--- config.mk ---
export PLATFORM = asap7
export DESIGN_NAME = pipe_ctrl_flat
export DESIGN_NICKNAME = d
export VERILOG_FILES = /design/src/rtl/pipe_ctrl_pkg.sv /design/src/rtl/pipe_ctrl_if.sv /design/src/rtl/pipe_ctrl_stall_counter.sv /design/src/rtl/pipe_ctrl.sv /design/src/flat_wrapper.sv
export SDC_FILE = /design/constraint.sdc
export NUM_CORES = 1
export LEC_CHECK = 0
export BUFFER_PORTS_ARGS = -buffer_cell BUFx2_ASAP7_75t_R
export CAP_MARGIN = 5
export CORE_MARGIN = 0.75
export CORE_UTILIZATION = 35
export CORNER = TC
export DETAILED_ROUTE_END_ITERATION = 12
export SLEW_MARGIN = 20
export SYNTH_ARGS = -nofsm -noshare
export SYNTH_HDL_FRONTEND = slang
export SYNTH_SLANG_ARGS = --single-unit
--- constraint.sdc ---
# times in ps, capacitances in fF
create_clock -name clk -period 270 [get_ports clk]
set_input_delay 13.5 -clock clk [delete_from_list [all_inputs] [get_ports clk]]
set_output_delay 13.5 -clock clk [all_outputs]
set_load 0.5 [all_outputs]
--- src/rtl/pipe_ctrl_pkg.sv ---
// Shared stall-code encoding for pipe_ctrl and every pipeline register it steers.
// NEXT advances a register, KEEP holds it, ZERO loads a bubble; 2'b11 is never driven.
package pipe_ctrl_pkg;

  typedef logic [1:0] stall_t;

  localparam stall_t STALL_NEXT = 2'b00;
  localparam stall_t STALL_KEEP = 2'b01;
  localparam stall_t STALL_ZERO = 2'b10;

endpackage

--- src/rtl/pipe_ctrl_if.sv ---
// Hazard/busy inputs from the pipeline and the per-register stall codes back to it.
// master is the controller side, slave the pipeline side.
interface pipe_ctrl_if;
  import pipe_ctrl_pkg::*;

  logic   if_busy;
  logic   me_busy;
  logic   ex_busy;
  logic   id_load_use;
  logic   ex_branch_taken;
  logic   wb_exception_flag;
  logic   wb_mret;

  stall_t stall_pc;
  stall_t stall_if_id;
  stall_t stall_id_ex;
  stall_t stall_ex_me;
  stall_t stall_me_wb;
  logic   trap_redirect;

  modport master (
    input  if_busy, me_busy, ex_busy, id_load_use, ex_branch_taken,
           wb_exception_flag, wb_mret,
    output stall_pc, stall_if_id, stall_id_ex, stall_ex_me, stall_me_wb,
           trap_redirect
  );

  modport slave (
    output if_busy, me_busy, ex_busy, id_load_use, ex_branch_taken,
           wb_exception_flag, wb_mret,
    input  stall_pc, stall_if_id, stall_id_ex, stall_ex_me, stall_me_wb,
           trap_redirect
  );
endinterface

--- src/rtl/pipe_ctrl_stall_counter.sv ---
// Free-running, wrapping count of cycles in which the PC was held.
module pipe_ctrl_stall_counter #(
  parameter int CNT_W = 32
) (
  input  logic             clk,
  input  logic             rst,
  input  logic             en,
  output logic [CNT_W-1:0] cnt
);

  always_ff @(posedge clk or negedge rst) begin
    if (!rst) begin
      cnt <= '0;
    end else if (en) begin
      cnt <= cnt + 1'b1;
    end
  end

endmodule

--- src/rtl/pipe_ctrl.sv ---
// Central stall/flush controller: resolves pipeline hazards into per-register stall codes
// and sequences trap/mret redirects after outstanding bus transactions drain.
module pipe_ctrl
  import pipe_ctrl_pkg::*;
#(
  parameter int CNT_W = 32
) (
  input  logic             clk,
  input  logic             rst,
  pipe_ctrl_if.master      bus,
  output logic [CNT_W-1:0] stall_cnt
);

  typedef enum logic [1:0] {
    RUN   = 2'd0,
    DRAIN = 2'd1,
    REDIR = 2'd2
  } state_t;

  state_t state, state_nxt;
  logic   drop_fetch, drop_nxt;
  stall_t pc_c, if_id_c, id_ex_c, ex_me_c, me_wb_c;
  logic   redirect_c;

  always_comb begin
    state_nxt  = state;
    drop_nxt   = drop_fetch;
    pc_c       = STALL_NEXT;
    if_id_c    = STALL_NEXT;
    id_ex_c    = STALL_NEXT;
    ex_me_c    = STALL_NEXT;
    me_wb_c    = STALL_NEXT;
    redirect_c = 1'b0;

    if (!rst) begin
      pc_c    = STALL_KEEP;
      if_id_c = STALL_ZERO;
      id_ex_c = STALL_ZERO;
      ex_me_c = STALL_ZERO;
      me_wb_c = STALL_ZERO;
    end else begin
      case (state)
        RUN: begin
          if (bus.wb_exception_flag || bus.wb_mret) begin
            pc_c      = STALL_KEEP;
            if_id_c   = STALL_ZERO;
            id_ex_c   = STALL_ZERO;
            ex_me_c   = STALL_ZERO;
            me_wb_c   = STALL_ZERO;
            state_nxt = DRAIN;
          end else if (bus.me_busy) begin
            pc_c    = STALL_KEEP;
            if_id_c = STALL_KEEP;
            id_ex_c = STALL_KEEP;
            ex_me_c = STALL_KEEP;
            me_wb_c = STALL_ZERO;
          end else if (bus.ex_busy) begin
            pc_c    = STALL_KEEP;
            if_id_c = STALL_KEEP;
            id_ex_c = STALL_KEEP;
            ex_me_c = STALL_ZERO;
          end else begin
            // Taken branch beats load-use: the ID instruction is on the wrong path.
            if (bus.ex_branch_taken) begin
              if_id_c  = STALL_ZERO;
              id_ex_c  = STALL_ZERO;
              drop_nxt = drop_fetch | bus.if_busy;
            end else if (bus.id_load_use) begin
              pc_c    = STALL_KEEP;
              if_id_c = STALL_KEEP;
              id_ex_c = STALL_ZERO;
            end else if (bus.if_busy) begin
              pc_c    = STALL_KEEP;
              if_id_c = STALL_ZERO;
            end
            // A fetch issued before a redirect lands stale; squash it unless if_id is held.
            if (drop_fetch && !bus.if_busy && if_id_c != STALL_KEEP) begin
              if_id_c = STALL_ZERO;
              if (!bus.ex_branch_taken) drop_nxt = 1'b0;
            end
          end
        end
        DRAIN: begin
          pc_c    = STALL_KEEP;
          if_id_c = STALL_ZERO;
          id_ex_c = STALL_ZERO;
          ex_me_c = STALL_ZERO;
          me_wb_c = STALL_ZERO;
          if (!bus.if_busy && !bus.me_busy) begin
            state_nxt = REDIR;
            drop_nxt  = 1'b0;
          end
        end
        REDIR: begin
          redirect_c = 1'b1;
          if_id_c    = STALL_ZERO;
          id_ex_c    = STALL_ZERO;
          ex_me_c    = STALL_ZERO;
          me_wb_c    = STALL_ZERO;
          state_nxt  = RUN;
        end
        default: state_nxt = RUN;
      endcase
    end
  end

  always_ff @(posedge clk or negedge rst) begin
    if (!rst) begin
      state      <= RUN;
      drop_fetch <= 1'b0;
    end else begin
      state      <= state_nxt;
      drop_fetch <= drop_nxt;
    end
  end

  assign bus.stall_pc      = pc_c;
  assign bus.stall_if_id   = if_id_c;
  assign bus.stall_id_ex   = id_ex_c;
  assign bus.stall_ex_me   = ex_me_c;
  assign bus.stall_me_wb   = me_wb_c;
  assign bus.trap_redirect = redirect_c;

  pipe_ctrl_stall_counter #(
    .CNT_W (CNT_W)
  ) u_stall_counter (
    .clk (clk),
    .rst (rst),
    .en  (pc_c == STALL_KEEP),
    .cnt (stall_cnt)
  );

endmodule

--- src/flat_wrapper.sv ---
// flat-port wrapper written by rule: the top's interface ports become plain ports
module pipe_ctrl_flat import pipe_ctrl_pkg::*;
#(
  parameter int CNT_W = 32
)
  (clk, rst, stall_cnt, bus_if_busy, bus_me_busy, bus_ex_busy, bus_id_load_use, bus_ex_branch_taken, bus_wb_exception_flag, bus_wb_mret, bus_stall_pc, bus_stall_if_id, bus_stall_id_ex, bus_stall_ex_me, bus_stall_me_wb, bus_trap_redirect);
  pipe_ctrl_if bus_i ();
  input  logic clk;
  input  logic rst;
  output logic [CNT_W-1:0] stall_cnt;
  input wire logic [$bits(bus_i.if_busy)-1:0] bus_if_busy;
  input wire logic [$bits(bus_i.me_busy)-1:0] bus_me_busy;
  input wire logic [$bits(bus_i.ex_busy)-1:0] bus_ex_busy;
  input wire logic [$bits(bus_i.id_load_use)-1:0] bus_id_load_use;
  input wire logic [$bits(bus_i.ex_branch_taken)-1:0] bus_ex_branch_taken;
  input wire logic [$bits(bus_i.wb_exception_flag)-1:0] bus_wb_exception_flag;
  input wire logic [$bits(bus_i.wb_mret)-1:0] bus_wb_mret;
  output wire logic [$bits(bus_i.stall_pc)-1:0] bus_stall_pc;
  output wire logic [$bits(bus_i.stall_if_id)-1:0] bus_stall_if_id;
  output wire logic [$bits(bus_i.stall_id_ex)-1:0] bus_stall_id_ex;
  output wire logic [$bits(bus_i.stall_ex_me)-1:0] bus_stall_ex_me;
  output wire logic [$bits(bus_i.stall_me_wb)-1:0] bus_stall_me_wb;
  output wire logic [$bits(bus_i.trap_redirect)-1:0] bus_trap_redirect;
  assign bus_i.if_busy = bus_if_busy;
  assign bus_i.me_busy = bus_me_busy;
  assign bus_i.ex_busy = bus_ex_busy;
  assign bus_i.id_load_use = bus_id_load_use;
  assign bus_i.ex_branch_taken = bus_ex_branch_taken;
  assign bus_i.wb_exception_flag = bus_wb_exception_flag;
  assign bus_i.wb_mret = bus_wb_mret;
  assign bus_stall_pc = bus_i.stall_pc;
  assign bus_stall_if_id = bus_i.stall_if_id;
  assign bus_stall_id_ex = bus_i.stall_id_ex;
  assign bus_stall_ex_me = bus_i.stall_ex_me;
  assign bus_stall_me_wb = bus_i.stall_me_wb;
  assign bus_trap_redirect = bus_i.trap_redirect;
  pipe_ctrl #(.CNT_W(CNT_W)) u_core (.clk(clk), .rst(rst), .bus(bus_i), .stall_cnt(stall_cnt));
endmodule
After elaboration in Yosys (flattened, before gate mapping) --
Index checks and enable logic that the tools add are counted.
Storage, ports and cells: output and inout port bits 43, input bits 9, register bits after elaboration 35
Operators by class: equality and inequality tests 9, $add $sub $neg 1, bitwise gates (word level) 1, multiplexer cells 51, reductions and logical operators 11
Operators with widths (count):
- 2-bit 2-to-1 mux | 34
- 32-bit by 1-bit adder with 32-bit output, second input constant | 1
- 2-bit case mux with 2 select lines | 6
- 1-bit 2-to-1 mux | 10
- 2-bit by 1-bit inequality test with 1-bit output, second input constant | 3
- 2-bit inequality test, second input constant | 3
- 6-bit AND reduction | 1
- 2-bit by 1-bit == test with 1-bit output, second input constant | 2
- 1-bit logical AND | 3
- 3-bit AND reduction | 1
- 2-bit == test, second input constant | 1
- 1-bit logical NOT | 2
- 2-bit logical NOT | 1
- 1-bit case mux with 2 select lines | 1
- 2-bit nonzero test | 1
- 2-bit OR reduction | 1
- 1-bit logical OR | 1
- 1-bit OR | 1

Longest topological paths before layout --
Gate-level depths: netlist of run 1.
word-level depth 16, mapped depth 7, depth with buffers taken out 5

Modules after synthesis --
Synthesis of run 1 repeated with hierarchy kept, for this count alone.
Unflattened totals: cells, all modules 218, area, all modules 30.953 um^2
By module, submodules not included:
- pipe_ctrl_stall_counter | instances 1, area each 25.180 um^2, cells each 163, seq. area each 12.131 um^2
- pipe_ctrl | instances 1, area each 5.774 um^2, cells each 55, seq. area each 1.137 um^2

Least setup slack after synthesis of run 1 --
Ideal clock, no wire load.
path kind register to register, from reg u_core.u_stall_counter.cnt[1], to reg u_core.u_stall_counter.cnt[25], data required time 241.4 ps, stages on the path, launching flop included 7, path slack -20.2 ps, path buffers 1, arrival 261.6 ps, period minus slack after synthesis 290.2 ps, cells stage by stage DFFASRHQNx1 OR3x1 OR4x1 AO21x2 BUFx6f OR3x1 AOI22x1
On the way: longest elaborated chain between the ends 1
RTL lines:
- from (decl) | RTL line pipe_ctrl_stall_counter.sv:8 | output logic [CNT_W-1:0] cnt
- from (signal assigned) | RTL line pipe_ctrl_stall_counter.sv:15 | cnt <= cnt + 1'b1;
- 32-bit by 1-bit adder with 32-bit output | RTL line pipe_ctrl_stall_counter.sv:15
Every way passes these cells. A chain may end at the register's enable or synchronous reset.

Worst setup path after layout of run 1 --
from reg u_core.u_stall_counter.cnt[0], to reg u_core.u_stall_counter.cnt[11]
The elaborated chain is that of the path after synthesis.

==> results.yml, run 1 <==
grt:
  gr-total-overflow: 0
  grt_max_degree: 34
  grtUsageTotal_pct: 6.616
  grt_pass1_vias: 2207
  grt_pass1_wl_um: 962
placement:
  io_buffers: 49
  dp_hpwl_um: 454.9
  place_area_um2: 40.04
  dp.cells: 397
  place.gp.congestion: 0.5220
  dp_slack_ps: -9.607
critical_path:
  cp-end-kind: "flop"
  rrSetupSlack_ps: -10
  r2r_cells: 6
  critPathMaxFanout: 3
  path_class: "reg2reg"
  required_ps: 305
  cp.arrival_ps: 315
  start_kind: "flop"
  rr_endpoint: "u_core.u_stall_counter.cnt[11]$_DFFE_PN0P_"
  r2r_start: "u_core.u_stall_counter.cnt[0]$_DFFE_PN0P_"
layout:
  diodes: 0
  multi_input_area_um2: 13.66
  final_cells: 417
  fill_cells: 460
  syn2layout_area_growth_pct: 42.44
  final_area_um2: 42.18
  seq_area_um2: 13.27
  drive_gt1_share_pct: 45.01
  layout.nets: 359
run:
  max_cap_viol_count: 0
power:
  p_total_w: 0.0005156
  p_leak_nw: 38.56
  max-vdd-ir-drop_v: 0.002828
  cellPowerDensity_nw_per_um2: 12220
die:
  start_util_pct: 36.20
  core_area_um2: 81.79
  io_pins: 52
  fp.dieW_um: 10.70
  die_area_um2: 114.4
  rows: 33
  die_y_um: 10.70
route:
  dr.pass1.iters: 3
  m3_length_um: 283
  vias: 2318
  viasPerCell: 5.559
  routed-wl-m4_um: 44
  wl_m2_um: 231
  drtAntennaViolNets: 0
  wire_per_inst_um: 1.393
  drtIter0Drc: 19
  wl_um: 581
  drc: 0
worst_hold_path:
  holdCritPathClass: "in2async"
logic_synthesis:
  synth.distinct_cells: 30
  ys_ff_latch: 35
  ys.warnings.count: 1
  netlist_area_um2: 29.61
  synthCells: 212
  ys_seq_area_share_pct: 44.81
  synth.avg_cell_area_um2: 0.1397
clock_network:
  worstSkewPairLatency_ps: 52
  clock-root-buffer: "BUFx2"
  cts.sinks: 35
  htreeDepth: 2
  cts_buffer_depth: 2
  cts.clk_slew.worst_paths_ps: 34
  cts_buffers: 5
  cts_tree: "done"
timing:
  setup_viol: 12
  min_period_over_period_pct: 103.8
  hold_viol: 0
  finalSetupTns_ps: -61.36
  worst_slack_ps: -10.27
  drv_slew: 0
  rsz0062_at_grt: "true"
  period_needed_ps: 280.3
  max_freq_mhz: 3568
  clock_skew_ps: 5.573
  relSlewSlack_pct: 68.12
  worst_pin_slew_ps: 102.0
status:
  violations: "setup timing"
  status: "complete, but fails checks"
## sequential cells by signal (all words and copies together) (netlist names)
register	cells
u_core.u_stall_counter.cnt	32
u_core.state	2
u_core.drop_fetch	1
## worst max-delay path by stage
stage	startpoint	end	depth (start not counted)
2_1_floorplan	u_core.u_stall_counter.cnt[1]$_DFFE_PN0P_	u_core.u_stall_counter.cnt[25]$_DFFE_PN0P_	6
3_3_place_gp	u_core.u_stall_counter.cnt[2]$_DFFE_PN0P_	u_core.u_stall_counter.cnt[21]$_DFFE_PN0P_	6
3_5_place_dp	u_core.u_stall_counter.cnt[1]$_DFFE_PN0P_	u_core.u_stall_counter.cnt[11]$_DFFE_PN0P_	6
4_1_cts	u_core.u_stall_counter.cnt[0]$_DFFE_PN0P_	u_core.u_stall_counter.cnt[11]$_DFFE_PN0P_	6
5_1_grt	u_core.u_stall_counter.cnt[0]$_DFFE_PN0P_	u_core.u_stall_counter.cnt[11]$_DFFE_PN0P_	6
6_report	u_core.u_stall_counter.cnt[0]$_DFFE_PN0P_	u_core.u_stall_counter.cnt[11]$_DFFE_PN0P_	6
## layout make-up
| type | count | share of cell area (%) |
|---|---|---|
| Multi-Input combinational cell | 121 | 32.39 |
| Sequential cell | 35 | 31.46 |
| Tie cell | 37 | 3.837 |
| Inverter | 45 | 4.701 |
| Timing Repair Buffer | 105 | 21.19 |
| Tap cell | 66 | 4.563 |
| Clock buffer | 8 | 1.867 |
## through the flow
stage,utilization (%),hold WS (ps)
after floorplan,-,-7.663
after global placement,48.95,35.78
after detailed placement,48.95,35.88
after CTS,51.25,8.588
after global routing,51.57,8.332
final,51.57,8.674
## cell usage in the layout, fill, tap and decap left out, types with 6 or more instances in the layout
master       Yosys  final
AND2x2           7      7
AO21x1          10     10
BUFx2            6     55
BUFx3            0     48
BUFx6f           2      8
DFFASRHQNx1     35     35
INVx1           45     44
NOR2x1           7      6
OR3x1           24     23
OR4x1            9      9
TIEHIx1          1     35
XNOR2x1          6      6
XNOR2x2         12     12
## cell families (layout without fill, tap and decap cells)
family,after synthesis,after routing,share of synthesized area (%)
compound gates,36,36,13.79
xor+xnor,18,18,10.04
buf+inv,54,158,9.503
flops,35,35,44.81
other cells,2,37,0.2954
simple gates,67,67,21.57
## where the power goes
part	switching, W	internal (W)	leakage [nW]
clock network	0.0000495	0.0000471	0.887
registers	0.0000153	0.000165	6.26
logic	0.0000998	0.000138	31.4
## what timing repair did
item / CTS / global route
gates resized for setup: 5 / 4
endpoints found under the setup margin: 17 / 25
pin swaps: 16 / 13
hold buffers: 3 / 0
cloned: 1 / 0
setup buffers: 7 / 2
hold endpoints to repair: 36 / 0
## worst max-delay path: stages (launching register included)
cell	delay (ps)
DFFASRHQNx1	65
OR3x1	36
OR4x1	34
AO21x2	33
BUFx6f	21
OR4x2	43
XNOR2x2	30
## Yosys cell counts
master,count,area [um2]
BUFx6f,2,0.2916
INVx1,45,1.968
NOR3x1,2,0.3208
OR3x1,24,2.100
OA21x2,5,0.5103
OR5x1,1,0.1166
AND4x1,3,0.3062
OR4x1,9,0.9185
BUFx4f,1,0.1166
TIEHIx1,1,0.04374
NOR2x2,1,0.1458
BUFx2,6,0.4374
NAND2x1,2,0.1750
XNOR2x1,6,1.050
AND2x2,7,0.6124
OR4x2,4,0.4666
OR2x2,5,0.4374
NOR2x1,7,0.6124
DFFASRHQNx1,35,13.27
AO22x1,1,0.1312
AOI22x1,5,0.7290
AND3x1,2,0.1750
AO21x1,10,0.8748
XNOR2x2,12,1.925
TIELOx1,1,0.04374
OAI21x1,5,0.5832
AO21x2,1,0.1021
AOI21x1,4,0.4666
OA31x2,1,0.2187
OA211x2,4,0.4666
## routing by layer
metal  up-vias  part of all wire (%)  track usage [%]
M7           -                     0                0
M6           0                     0                0
M5           0                   3.6            2.029
M4          28                   7.6            2.381
M3         100                    49            13.25
M2        1272                    40            14.63
M1         918                     -                -
Power figures use the tool's default switching activity.
==> run 2, diff against run 1 <==
==> constraint.sdc (replaced) <==
# times in ps, capacitances in fF
create_clock -name clk -period 290 [get_ports clk]
set_input_delay 58 -clock clk [delete_from_list [all_inputs] [get_ports clk]]
set_output_delay 58 -clock clk [all_outputs]
set_load 0.5 [all_outputs]
==> results.yml, run 2 (synthesis gave the netlist of run 1 again) <==
critical_path:
  crit_top_cell: "AO21x1"
  critPathSlowestCell: "DFFASRHQNx1"
  crit_path_cell_trace: "INVx2 > BUFx6f > AOI22x1 > AO21x1 > AO21x1 > BUFx3"
  crit_buf_inv: 3
  critPathMaxFanout: 4
  required_ps: 232
  cp.arrival_ps: 246
  path_class: "reg2out"
  crit_family: "flip-flops"
  max_stage_delay_ps: 74
  start_kind: "flop"
  cp-end-kind: "output port"
layout:
  final_cell_mix: "53 x BUFx3, 49 x BUFx2, 43 x INVx1, 35 x DFFASRHQNx1, 35 x TIEHIx1"
  largestRegisters: "u_core.u_stall_counter.cnt: 32 flops, u_core.state: 2 flops, u_core.drop_fetch: 1 flops"
  drive_gt1_share_pct: 43.23
  diodes: 0
  layout.nets: 356
  final_common_cell: "BUFx3"
  final_area_um2: 41.63
  largest_register_ffs: 32
  utilization_pct: 50.89
  top_register: "u_core.u_stall_counter.cnt"
  fill_cells: 488
  syn2layout_area_growth_pct: 40.57
  final_cells: 413
power:
  swShare_pct: 32.09
  cellPowerDensity_nw_per_um2: 11530
  p_leak_nw: 37.42
  p_int_w: 0.0003258
  p_comb_share_pct: 46.3
  seq_power_share_pct: 35.1
  max-vdd-ir-drop_v: 0.002704
  p_sw_w: 0.0001540
  p_total_w: 0.0004798
  power_frac_clock_pct: 18.6
worst_hold_path:
  holdCritPathClass: "in2async"
clock_network:
  clock-root-buffer: "BUFx2"
  cts_buffer_depth: 2
  htreeDepth: 2
  cts_buffers: 5
  cts.sinks: 35
  worstSkewPairLatency_ps: 52
  cts.clk_slew.worst_paths_ps: 29
  cts_tree: "done"
grt:
  gr-total-overflow: 0
  grtUsageTotal_pct: 6.523
  grt_max_degree: 34
  grt_pass1_wl_um: 950
  grt_pass1_vias: 2178
placement:
  dp.cells: 393
  dp_hpwl_um: 453.7
  place_area_um2: 39.41
  dp_slack_ps: 0.5126
  io_buffers: 49
  place.gp.congestion: 0.5341
timing:
  rsz0062_at_grt: "true"
  relSlewSlack_pct: 69.29
  worst_slack_ps: -13.67
  min_period_over_period_pct: 104.7
  setup_viol: 5
  clock_skew_ps: 5.116
  max_freq_mhz: 3293
  period_needed_ps: 303.7
  hold_viol: 0
  worst_pin_slew_ps: 98.29
  drv_slew: 0
status:
  violations: "setup timing"
  status: "complete, but fails checks"
route:
  drc: 0
  dr.pass1.iters: 3
  viasPerCell: 5.567
  drtAntennaViolNets: 0
  wl_um: 595
  drtIter0Drc: 39
  wire_per_inst_um: 1.441
  vias: 2299
die:
  die_area_um2: 114.4
  fp.dieW_um: 10.70
  start_util_pct: 36.20
  die_y_um: 10.70
  io_pins: 52
  core_area_um2: 81.79
  rows: 33
run:
  max_cap_viol_count: 0
-- run 2: changes by cell type in the layout (fill, tap and decap cells not counted), sizes merged --
cell,change
BUF,-5
AO21,+1
-- run 2: layer usage --
| metal | up-vias | track usage [%] | wire length, um |
|---|---|---|---|
| M7 | - | 0 | 0 |
| M4 | 23 | 2.742 | 56 |
| M1 | 912 | - | - |
| M5 | 0 | 2.141 | 20 |
| M2 | 1245 | 14.57 | 235 |
| M3 | 119 | 12.56 | 283 |
| M6 | 0 | 0 | 0 |
-- run 2: layout make-up --
class                   count  area (um2)  share of cell area, %
multi-input cells         122       13.65                  32.78
flip-flops and latches     35       13.27                  31.87
repair buffers            101       8.427                  20.25
inverters                  45       1.997                  4.799
well taps                  66       1.925                  4.623
tie cells                  37       1.618                  3.888
clock buffers               7      0.7436                  1.786
-- run 2: final timing paths --
| kind | depth (start not counted) | end | startpoint | slack, ps |
|---|---|---|---|---|
| setup / recovery | 6 | bus_stall_if_id[1] | u_core.state[1]$_DFFE_PN0P_ | -14 |
| hold reg to reg | 1 | u_core.u_stall_counter.cnt[28]$_DFFE_PN0P_ | u_core.u_stall_counter.cnt[28]$_DFFE_PN0P_ | 63 |
| hold / removal | 2 | u_core.state[1]$_DFFE_PN0P_ | rst | 18 |
| max in group asynchronous | 2 | u_core.u_stall_counter.cnt[11]$_DFFE_PN0P_ | rst | 223 |
| setup reg to reg | 5 | u_core.u_stall_counter.cnt[31]$_DFFE_PN0P_ | u_core.u_stall_counter.cnt[12]$_DFFE_PN0P_ | 0.6 |
| min in group clk | 2 | u_core.drop_fetch$_DFFE_PN0P_ | bus_ex_branch_taken | 38 |
-- run 2: what timing repair did --
action,CTS,global route
setup buffers,7,5
gates cloned,0,1
resized for setup,9,2
setup endpoints to repair,8,23
pin swaps,2,5
hold buffers,0,0
-- run 2: power groups by stage --
stage	Clock [W]	Combinational (W)	Sequential [W]
2_1_floorplan	0	0.000111	0.000182
3_3_place_gp	0	0.000203	0.000173
3_5_place_dp	0	0.000204	0.000173
4_1_cts	0.0000908	0.000211	0.000169
5_1_grt	0.0000949	0.000233	0.000170
6_report	0.0000893	0.000222	0.000169
-- run 2: per-stage QoR --
stage | setup TNS (ps) | hold WS [ps]
6_report | -52.02 | 18.46
5_1_grt | -109.2 | 17.49
4_1_cts | -47.78 | 18.18
3_5_place_dp | 0 | 64.96
3_3_place_gp | 0 | 65.02
2_1_floorplan | 0 | 36.84
==> run 3, diff against run 2 <==
==> constraint.sdc (replaced) <==
# times in ps, capacitances in fF
create_clock -name clk -period 310 [get_ports clk]
set_input_delay 62 -clock clk [delete_from_list [all_inputs] [get_ports clk]]
set_output_delay 62 -clock clk [all_outputs]
set_load 0.5 [all_outputs]
==> results.yml, run 3 (synthesis gave the netlist of run 1 again) <==
status:
  status: "complete, no violations"
timing:
  relSlewSlack_pct: 70.30
  drv_slew: 0
  timing.hold.ws_ps: 21.38
  rsz0062_at_grt: "true"
  min_period_over_period_pct: 98.38
  setup_viol: 0
  clock_skew_ps: 5.438
  hold_viol: 0
  worst_pin_slew_ps: 95.02
  period_needed_ps: 305.0
  max_freq_mhz: 3279
  finalSetupTns_ps: 0
die:
  start_util_pct: 36.20
  rows: 33
  die_y_um: 10.70
  die_area_um2: 114.4
  core_area_um2: 81.79
  io_pins: 52
  fp.dieW_um: 10.70
placement:
  dp.cells: 380
  io_buffers: 49
  place.gp.congestion: 0.5224
  dp_hpwl_um: 439.9
power:
  max-vdd-ir-drop_v: 0.002442
  swShare_pct: 32.34
  seq_power_share_pct: 37.0
  p_comb_share_pct: 43.5
  p_sw_w: 0.0001387
  p_int_w: 0.0002900
  power_frac_clock_pct: 19.5
  p_leak_nw: 33.76
  p_total_w: 0.0004288
  cellPowerDensity_nw_per_um2: 10740
layout:
  largestRegisters: "u_core.u_stall_counter.cnt: 32 flops, u_core.state: 2 flops, u_core.drop_fetch: 1 flops"
  top_register: "u_core.u_stall_counter.cnt"
  layout.nets: 338
  syn2layout_area_growth_pct: 34.86
  final_common_cell: "BUFx2"
  drive_gt1_share_pct: 40.30
  largest_register_ffs: 32
  final_cell_mix: "52 x BUFx2, 45 x INVx1, 36 x BUFx3, 35 x DFFASRHQNx1, 35 x TIEHIx1"
  diodes: 0
  final_cells: 396
clock_network:
  cts.clk_slew.worst_paths_ps: 31
  worstSkewPairLatency_ps: 52
  clock-root-buffer: "BUFx2"
  cts_tree: "done"
  cts_buffers: 5
  postCtsHoldBufs: 0
  cts_buffer_depth: 2
  htreeDepth: 2
  cts.sinks: 35
grt:
  grt_max_degree: 33
  grt_pass1_vias: 2124
  grt_pass1_wl_um: 938
  grtUsageTotal_pct: 6.421
  gr-total-overflow: 0
route:
  vias: 2161
  top_layer: "M5"
  dr.pass1.iters: 4
  viasPerCell: 5.457
  routed-wl-m4_um: 59
  drtIter0Drc: 39
  wl_um: 564
  wl_m2_um: 216
  drtAntennaViolNets: 0
  m3_length_um: 267
  wire_per_inst_um: 1.424
  drc: 0
critical_path:
  required_ps: 248
  start_kind: "flop"
  path_class: "reg2out"
  cp-end-kind: "output port"
  critPathMaxFanout: 3
  cp.arrival_ps: 243
worst_hold_path:
  holdCritPathClass: "in2async"
run:
  max_cap_viol_count: 0
run 3: final cells by class:
class,instances,area (um2)
inverter,45,1.968
timing repair buffer,84,6.794
tap,66,1.925
clock buffer,8,0.7873
fill,479,41.86
tie,37,1.618
multi-input combinational,121,13.57
sequential,35,13.27
run 3: power groups by stage:
stage               registers [W]  logic (W)  clock network, W
global placement         0.000163   0.000179                 0
CTS                      0.000159   0.000186         0.0000853
floorplan                0.000170   0.000104                 0
detailed placement       0.000164   0.000179                 0
finish                   0.000159   0.000187         0.0000834
global route             0.000161   0.000197         0.0000890
run 3: routing by layer:
metal	up-vias	global-route usage (%)
M6	0	0
M2	1150	13.90
M4	24	2.994
M5	0	2.179
M7	-	0
M3	110	12.45
M1	877	-
run 3: path summary, 6_finish.rpt:
path	start	endpoint	slack (ps)	cells past startpoint
min	rst	u_core.drop_fetch$_DFFE_PN0P_	21	2
max reg2reg	u_core.u_stall_counter.cnt[11]$_DFFE_PN0P_	u_core.u_stall_counter.cnt[26]$_DFFE_PN0P_	10	5
max	u_core.state[1]$_DFFE_PN0P_	bus_stall_if_id[1]	5	6
min reg2reg	u_core.u_stall_counter.cnt[25]$_DFFE_PN0P_	u_core.u_stall_counter.cnt[25]$_DFFE_PN0P_	62	1
max in group asynchronous	rst	u_core.u_stall_counter.cnt[14]$_DFFE_PN0P_	242	2
min in group clk	bus_ex_branch_taken	u_core.drop_fetch$_DFFE_PN0P_	45	2
run 3: worst max-delay path, cell delays in order (launching register included):
cell and delay [ps]:
DFFASRHQNx1 68, INVx1 17, BUFx3 22, AOI22x1 12
AO21x1 31, AO21x1 25, BUFx3 17
run 3: repair_timing:
item                                   4_1_cts  5_1_grt
setup endpoints to repair                    4        5
endpoints found under the hold margin        0        0
setup buffers                                5        4
gates resized for setup                      2        4
run 3: per-stage QoR:
step           worst slack [ps]  utilization (%)  instance area, um2
6_report                  5.009            48.82               39.93
5_1_grt                  -6.049            48.82               39.93
4_1_cts                   2.033            48.32               39.53
3_5_place_dp              12.29            46.72               38.21
3_3_place_gp              16.74            46.72               38.21
2_1_floorplan             19.80                -               31.14
